### src/rtl/alu_mult_seq.sv
// Shift-and-add 16x16 unsigned multiply (low 16 bits) that borrows the shared
// execute-stage ALU for every add and shift.
module alu_mult_seq #(
    parameter logic [3:0] OPER_ADD = 4'h0,
    parameter logic [3:0] OPER_SLL = 4'h5,
    parameter logic [3:0] OPER_SRL = 4'h7
) (
    input  logic        clk,
    input  logic        rst,
    input  logic        start,
    input  logic [15:0] a,
    input  logic [15:0] b,
    output logic        busy,
    output logic        done,
    output logic [15:0] result,
    output logic        err,
    output logic        alu_req,
    input  logic        alu_gnt,
    output logic [15:0] alu_A,
    output logic [15:0] alu_B,
    output logic [3:0]  alu_oper,
    output logic        alu_c_in,
    output logic        alu_inv_A,
    output logic        alu_inv_B,
    output logic        alu_sign,
    input  logic [15:0] alu_out,
    input  logic        alu_err
);

    typedef enum logic [2:0] {
        IDLE = 3'd0,
        EVAL = 3'd1,
        ADD  = 3'd2,
        SHL  = 3'd3,
        SRL  = 3'd4,
        DONE = 3'd5
    } state_t;

    state_t      state, state_nxt;
    logic [15:0] mcand, mplier, prod;

    assign alu_c_in  = 1'b0;
    assign alu_inv_A = 1'b0;
    assign alu_inv_B = 1'b0;
    assign alu_sign  = 1'b0;

    always_ff @(posedge clk) begin
        if (rst) state <= IDLE;
        else     state <= state_nxt;
    end

    always_comb begin
        state_nxt = state;
        case (state)
            IDLE: if (start) state_nxt = EVAL;
            EVAL: begin
                if (mplier == 16'h0)  state_nxt = DONE;
                else if (mplier[0])   state_nxt = ADD;
                else                  state_nxt = SHL;
            end
            ADD:  if (alu_gnt) state_nxt = alu_err ? DONE : SHL;
            SHL:  if (alu_gnt) state_nxt = alu_err ? DONE : SRL;
            SRL:  if (alu_gnt) state_nxt = alu_err ? DONE : EVAL;
            DONE: state_nxt = IDLE;
            default: state_nxt = IDLE;
        endcase
    end

    always_comb begin
        busy     = (state != IDLE);
        done     = (state == DONE);
        alu_req  = 1'b0;
        alu_A    = 16'h0;
        alu_B    = 16'h0;
        alu_oper = 4'h0;
        case (state)
            ADD: begin
                alu_req  = 1'b1;
                alu_A    = prod;
                alu_B    = mcand;
                alu_oper = OPER_ADD;
            end
            SHL: begin
                alu_req  = 1'b1;
                alu_A    = mcand;
                alu_B    = 16'h0001;
                alu_oper = OPER_SLL;
            end
            SRL: begin
                alu_req  = 1'b1;
                alu_A    = mplier;
                alu_B    = 16'h0001;
                alu_oper = OPER_SRL;
            end
            default: ;
        endcase
    end

    // result is loaded on the edge into DONE so it is already valid while done is high;
    // an ALU error keeps the partial product and drops the faulting write.
    always_ff @(posedge clk) begin
        if (rst) begin
            mcand  <= 16'h0;
            mplier <= 16'h0;
            prod   <= 16'h0;
            result <= 16'h0;
            err    <= 1'b0;
        end else begin
            case (state)
                IDLE: if (start) begin
                    mcand  <= a;
                    mplier <= b;
                    prod   <= 16'h0;
                    err    <= 1'b0;
                end
                EVAL: if (mplier == 16'h0) result <= prod;
                ADD: if (alu_gnt) begin
                    if (alu_err) begin
                        err    <= 1'b1;
                        result <= prod;
                    end else begin
                        prod <= alu_out;
                    end
                end
                SHL: if (alu_gnt) begin
                    if (alu_err) begin
                        err    <= 1'b1;
                        result <= prod;
                    end else begin
                        mcand <= alu_out;
                    end
                end
                SRL: if (alu_gnt) begin
                    if (alu_err) begin
                        err    <= 1'b1;
                        result <= prod;
                    end else begin
                        mplier <= alu_out;
                    end
                end
                default: ;
            endcase
        end
    end

endmodule

### config.mk
export PLATFORM = asap7
export DESIGN_NAME = alu_mult_seq
export DESIGN_NICKNAME = d
export VERILOG_FILES = /design/src/rtl/alu_mult_seq.sv
export SDC_FILE = /design/constraint.sdc
export NUM_CORES = 1
export LEC_CHECK = 0
export BUFFER_PORTS_ARGS = -buffer_cell BUFx2_ASAP7_75t_R
export CORE_AREA = 1 1 13.7 13.9
export CORNER = WC
export CTS_BUF_LIST = BUFx2_ASAP7_75t_R BUFx4_ASAP7_75t_R BUFx8_ASAP7_75t_R
export DETAILED_ROUTE_END_ITERATION = 12
export DIE_AREA = 0 0 14.7 14.9
export GPL_TIMING_DRIVEN = 0
export PLACE_DENSITY = 0.71
export SLEW_MARGIN = 20
export SYNTH_ARGS = -nofsm -noshare
export SYNTH_HDL_FRONTEND = slang
export SYNTH_SLANG_ARGS = --single-unit
### constraint.sdc
# times in ps, capacitances in fF
create_clock -name clk -period 537 [get_ports clk]
set_input_delay 53.7 -clock clk [delete_from_list [all_inputs] [get_ports clk]]
set_output_delay 53.7 -clock clk [all_outputs]
set_load 0.5 [all_outputs]
* Word level (Yosys, flattened, before mapping)
Cells that the tools add are included.
Storage, ports and cells: register bits 68, input bits 53, output and inout port bits 60, logic and storage cells 67
Cells by class: equal/unequal tests 15, multiplexer cells 30, reduce and logical (&&, ||, !) cells 16
Operators by type and width (number):
- $pmux 16 s2 | 5
- $mux 16 | 8
- $pmux 16 s3 | 1
- $reduce_and 4->1 | 6
- $mux 3 | 7
- $logic_not 16->1 | 1
- $ne 2x2->1 const B | 8
- $pmux 3 s5 | 1
- $reduce_bool 2->1 | 5
- $eq 3x2->1 const B | 2
- $eq 3x3->1 const B | 2
- $mux 1 | 6
- $pmux 3 s2 | 1
- $ne 2x1->1 const B | 2
- $eq 3x1->1 const B | 1
- $logic_not 3->1 | 1
- $reduce_bool 3->1 | 1
- $reduce_or 3->1 | 1
- $pmux 1 s2 | 1
- $reduce_or 2->1 | 1

* Logic depth before layout (Yosys ltp)
Gate-level depths: netlist of run 1.
depth after elaboration 4, gate-level depth with buffers 9

* Worst setup path before layout of run 1
OpenSTA, ideal clock, no wires.
path type register to output, start point register state[2], end point output alu_A[0], arrival time 361.9 ps, setup slack 121.4 ps, stages on the path, launching flop included 9, cells stage by stage DFFHQNx1 > BUFx4f > INVx2 > BUFx3 > NAND2x2 > BUFx3 > OAI22x1 > AO32x1 > BUFx2
On the way: word-level cells in the longest chain between the ends 2, elaborated cells on any way between the ends 4, those cells by class 3 x eq/ne; 1 x mux
Ends and longest elaborated chain:
- start, declared | RTL line 39 | state_t state, state_nxt;
- start signal, assigned | RTL line 49 | else state <= state_nxt;
- $eq 3x3->1 / $eq 3x2->1 (equally long branches) | RTL line 76 | case (state)
- $pmux 16 s3 (*) | RTL line 76
- end, declared | RTL line 19 | output logic [15:0] alu_A,
Mark *: on every way between the ends. The rest lies on a longest branch, timed or not.

* Final worst setup path of run 1
start point register state[2], end point output alu_A[15]
The elaborated chain is that of the path after synthesis.

==> results.md, run 1 <==
- Clock-pin slew on the worst setup and hold paths: 30 ps
- Routability cong.: 0.584
- Diodes inserted: 0
- # IOs: 113
- Worst hold path type: in -> reg
- Routed wire length on M4: 206 µm
- Worst setup margin: 19.2 ps
- Synthesized cell area: 62.6 µm²
- Crit path max fanout: 10
- Initial Utilization: 0.390
- Yosys warning total: 1
- Later-pin clock latency in the skew report: 93 ps
- I/O Buffers: 107
- Largest net degree at the start of global routing: 20
- DRT Pass-1 Iters: 4
- Max Slew Vio Count: 0
- CP Capture Type: primary output
- Detailed Route WL: 1640 µm
- Unique masters post-synth: 29
- Buf/Inv on CP: 6
- Residual DRC: 0
- WS Path Type: reg -> out
- CP max stage delay: 83 ps
- Crit-path cells: BUFx6f, INVx2, BUFx4f, NAND2x2, BUFx6f, OAI22x1, AO32x1, BUFx2, BUFx2
- Dpl hpwl: 1300 µm
- Most frequent cells in the layout: 199 x BUFx2, 68 x DFFHQNx1, 56 x INVx1, 52 x AND3x1, 52 x OA211x2
- Total gr overflow: 0
- Fin. Hold Viols: 0
- Required time of the worst setup path: 483 ps
- Remaining antenna violation count: 0
- WL per Instance: 2.13 µm
- Root buffer cell: BUFx4
- H-tree levels: 3
- Slew headroom: 0.626
- M3 wire length: 784 µm
- Post-Syn Instances: 542
- Skew final: 7.03 ps
- Yosys reg bits: 68
- Vias in the first global route: 4879
- Vias per cell: 6.70
- Sequential area share after synthesis: 0.317
- Delay-heaviest family, CP: buffers and inverters
- TritonCTS Buffers: 9
- Least-Margin Pin Slew: 120 ps
- Core Rows: 47
- Final nets: 725
- Fin crit period: 518 ps
- Num Clock Sinks: 68
- Fraction of layout instances using a drive strength above 1: 0.510
- Via count: 5160
- CTS tree: built
- M2 WL: 593 µm
- Worst EP arrival: 464 ps
- Setup TNS: 0 ps
- Syn Area/Cell: 0.115 µm²
- Detailed router's first-iteration violation count: 85
- # setup viols final: 0
- Fin crit share: 0.964
- RSZ-0062 raised after global routing: no
- Area of the core: 160 µm²
- Commonest non-fill, non-tap cell in the layout: BUFx2
- Die Ht: 14.9 µm
- P per Cell Area: 8000 nW/µm²
- Chip width: 14.7 µm
- Max-cap viol count: 0
- First-pass GRT wire length: 2480 µm
- Status: finished clean
- Longest Clk Path Bufs: 2
- Area growth, synth to finish: 21.2%
- Die area: 219 µm²
- Worst path slowest cell: DFFHQNx1
- Startpoint types: flip-flop
- Max rail drop VDD: 1950 µV
- Fmax: 1930 MHz
- Fillers: 869
- GRT Total Usage: 0.0913
- Setup Slack @ Placement: 53.5 ps
- Leakage: 1130 nW
sequential cells by signal (all words and copies together), names as in the netlist:
register  cells
mcand        16
err           1
prod         16
mplier       16
result       16
state         3
routing by layer:
metal  vias up  GRT usage  share of wire
M1        2039          -              -
M2        2666      0.202           0.36
M3         389      0.183           0.48
M4          66     0.0349           0.13
M5           0     0.0231          0.034
M6           0          0              0
M7           -          0              0
final timing paths:
kind	start	slack, ps	depth (start not counted)	endpoint
max reg2reg	state[1]	66	8	mcand[9]
min	start	12	3	err
max	state[2]	19	9	alu_A[15]
min reg2reg	err	100	2	err
final cells by class:
class                   instances  area (µm²)  share of cell area
multi-input cells             301        30.5               0.402
flip-flops and latches         68        19.8               0.261
plain buffers                 111        9.68               0.128
repair buffers                118        8.79               0.116
well taps                      94        2.74              0.0361
inverters                      58        2.60              0.0342
clock buffers                  13        1.41              0.0186
tie cells                       5       0.219             0.00288
clock inverters                 2       0.117             0.00154
cells in the mapped netlist, drive strengths merged:
cell,instances,share of area
BUF,114,0.15
OA21,20,0.033
OR4,1,0.0016
DFFHQN,68,0.32
TIELO,1,0.00070
AO32,17,0.032
OAI22,17,0.040
NOR2,17,0.025
AND4,5,0.0084
AOI21,3,0.0056
AO21,49,0.069
NAND2,47,0.071
INV,58,0.041
NAND3,1,0.0026
AND3,53,0.074
AOI211,1,0.0028
AND2,18,0.026
OA211,52,0.097
tightest hold or removal path: cells and delay by family:
family | cells | cell delay (ps)
buffers and inverters | 1 | 25
AND/OR/NAND/NOR | 2 | 46
kinds of logic (layout without fill, tap and decap cells):
kind of cell	count (synthesis)	in the layout	synth area share
AOI/OAI and AO/OA	159	159	0.278
buffers and inverters	172	302	0.196
DFF	68	68	0.317
other	1	5	0.000699
and+or+nand+nor	142	142	0.209
where the power goes:
part           leakage, nW  switching [W]  internal (W)   total, W
Combinational          925       0.000153      0.000166   0.000320
Sequential             181      0.0000273      0.000183   0.000210
Clock                 24.8      0.0000392     0.0000368  0.0000761
stage by stage:
| stage | hold WS (ps) | instances | area (µm²) | utilization | total power, W |
|---|---|---|---|---|---|
| 6_report | 11.8 | 770 | 75.8 | 0.473 | 0.000607 |
| 3_5_place_dp | 78.4 | 747 | 73.3 | 0.457 | 0.000524 |
| 5_1_grt | 7.63 | 770 | 75.8 | 0.473 | 0.000627 |
| 3_3_place_gp | 76.5 | 747 | 73.3 | 0.457 | 0.000520 |
| 2_1_floorplan | 47.5 | 546 | 62.7 | - | 0.000459 |
| 4_1_cts | 10.5 | 766 | 75.2 | 0.469 | 0.000600 |
repair_timing:
item                                    CTS  global route
endpoints found under the setup margin   12            18
setup buffers                             4             4
gates cloned                              0             1
resized for setup                         7            11
hold buffers                              2             0
endpoints found under the hold margin     1             0
pin swaps                                 2             2
No activity file was read; power rests on OpenSTA's default activity.
==> run 2: changes to the inputs <==
==> constraint.sdc (replaced) <==
# times in ps, capacitances in fF
create_clock -name clk -period 537 [get_ports clk]
set_input_delay 26.85 -clock clk [delete_from_list [all_inputs] [get_ports clk]]
set_output_delay 26.85 -clock clk [all_outputs]
set_load 0.5 [all_outputs]
==> results.md, run 2 (synthesis gave the netlist of run 1 again) <==
- Final nets: 738 (+1.8%)
- WS Path Type: reg -> out
- Total gr overflow: 0 (unchanged)
- Worst EP arrival: 491 ps (+26 ps)
- WL per Instance: 2.10 µm (-1.3%)
- Layout Cells excl Fill: 783 (+1.7%)
- Slew headroom: 0.650 (+0.0244)
- Vias in the first global route: 4972 (+1.9%)
- Buf/Inv on CP: 6 (unchanged)
- First-pass GRT wire length: 2500 µm (+0.89%)
- Hold Path End: err
- Core Rows: 47 (unchanged)
- Area of the core: 160 µm² (unchanged)
- Clock-pin slew on the worst setup and hold paths: 30 ps (about the same)
- I/O Buffers: 107 (unchanged)
- Required time of the worst setup path: 510 ps (+27 ps)
- TritonCTS Buffers: 9 (unchanged)
- Most frequent cells in the layout: 217 x BUFx2, 68 x DFFHQNx1, 56 x INVx1, 52 x AND3x1, 52 x OA211x2
- R2R Path End: mcand[9]
- # IOs: 113 (unchanged)
- Diodes inserted: 0 (unchanged)
- Crit-path cells: BUFx4f, INVx2, BUFx3, NAND2x2, BUFx3, OAI22x1, AO32x1, BUFx2, BUFx2
- Comb pwr share: 0.523 (-0.005)
- Initial Utilization: 0.390 (unchanged)
- Commonest non-fill, non-tap cell in the layout: BUFx2
- Largest net degree at the start of global routing: 11 (-45%)
- Worst path slowest cell: DFFHQNx1
- Status: finished clean
- Least-Margin Pin Slew: 112 ps (-7.80 ps)
- Worst hold path type: in -> reg
- Vias per cell: 6.78 (+1.2%)
- Dpl hpwl: 1300 µm (unchanged)
- Area growth, synth to finish: 22.3%
- Fin crit share: 0.963 (about the same)
- Leakage: 1130 nW (+0.15%)
- H-tree levels: 3 (unchanged)
- R2R setup slack: 90 ps (+25 ps)
- Longest Clk Path Bufs: 2 (unchanged)
- Die Ht: 14.9 µm (unchanged)
- DRT Pass-1 Iters: 4 (unchanged)
- Hold path cells: 4 (+1)
- Max rail drop VDD: 1930 µV (-0.71%)
- Placed cell count: 747 (unchanged)
- RSZ-0062 raised after global routing: no
- Via count: 5311 (+2.9%)
- Max-cap viol count: 0 (unchanged)
- Clock share of power: 0.127 (+0.002)
- CTS tree: built
- Critical R2R Launch: state[0]
- Fraction of layout instances using a drive strength above 1: 0.520 (+0.00924)
- Design area: 76.5 µm² (+0.85%)
- GRT Total Usage: 0.0919 (+0.000605)
- Routability cong.: 0.584 (unchanged)
- Chip width: 14.7 µm (unchanged)
- Root buffer cell: BUFx4
- Fin. Hold Viols: 0 (unchanged)
- Skew final: 6.65 ps (-0.374 ps)
- Startpoint types: flip-flop
- Setup TNS: 0 ps (unchanged)
- Layout Utilization: 0.477 (+0.00400)
- Fmax: 1930 MHz (about the same)
- Remaining antenna violation count: 0 (unchanged)
- Register share of total power: 0.350 (+0.003)
- # setup viols final: 0 (unchanged)
- P_sw: 0.000219 W (-0.20%)
- Crit path max fanout: 10 (unchanged)
- P_int: 0.000383 W (-0.82%)
- P per Cell Area: 7890 nW/µm² (-1.4%)
- Hold Startpoint: start
- Detailed router's first-iteration violation count: 111 (+31%)
- Switching Fraction: 0.363 (+0.00144)
- Max Slew Vio Count: 0 (unchanged)
- Num Clock Sinks: 68 (unchanged)
- Detailed Route WL: 1650 µm (+0.37%)
- Residual DRC: 0 (unchanged)
- Die area: 219 µm² (unchanged)
- Later-pin clock latency in the skew report: 93 ps (about the same)
- CP max stage delay: 81 ps (about the same)
- Fin crit period: 517 ps (-0.413 ps)
- Post-placement cell area: 73.3 µm² (unchanged)
- CP Capture Type: primary output
- Cells on worst reg2reg path: 8 (unchanged)
- Delay-heaviest family, CP: buffers and inverters
[run 2: changes by cell type in the layout (fill, tap and decap cells not counted), sizes merged]
cell,delta
BUF,+13
[run 2: worst register-to-register path, delay by kind of cell, from the launching register on]
family	cells	stage delay, ps
buf+inv	3	138
flops	1	113
compound gates	2	108
simple gates	3	87
[run 2: worst max path at each step]
stage / start / cells after the start / slack (ps) / endpoint
after CTS: state[1] / 8 / 1 / alu_A[1]
after detailed placement: state[2] / 9 / 80 / alu_A[1]
after global routing: state[2] / 9 / 2 / alu_A[15]
final: state[2] / 9 / 20 / alu_A[15]
after floorplan: state[1] / 9 / 140 / result[10]
after global placement: state[2] / 9 / 86 / alu_A[0]
[run 2: repair_timing]
item,in CTS,in global routing
endpoints found under the hold margin,18,0
pin swaps,1,0
setup buffers,1,2
resized for setup,3,2
setup endpoints to repair,10,11
hold buffers,20,0
[run 2: final cells by class]
class                      instances  area [µm²]
clock inverter                     2       0.117
buffer                           112        9.62
multi-input combinational        301        30.5
tap                               94        2.74
sequential                        68        19.8
fill                             863        83.9
tie                                5       0.219
timing repair buffer             130        9.49
inverter                          58        2.60
clock buffer                      13        1.41
[run 2: power by group through the flow]
stage / logic, W / registers, W / clock network, W
after global placement: 0.000304 / 0.000216 / 0
after detailed placement: 0.000307 / 0.000216 / 0
after global routing: 0.000330 / 0.000213 / 0.0000806
final: 0.000316 / 0.000211 / 0.0000764
after CTS: 0.000313 / 0.000211 / 0.0000770
after floorplan: 0.000247 / 0.000212 / 0
[run 2: through the flow]
stage,hold WS [ps],power (W),worst slack [ps]
floorplan,20.6,0.000459,140
global placement,49.6,0.000520,86.4
detailed placement,51.5,0.000524,80.4
CTS,6.18,0.000601,1.07
global route,4.98,0.000623,2.27
finish,7.31,0.000603,19.6
[run 2: per-layer routing]
metal,vias up,GRT usage,routed length [µm]
M1,2065,-,-
M2,2773,0.203,592
M3,405,0.187,792
M4,68,0.0340,209
M5,0,0.0223,52
M6,0,0,0
M7,-,0,0
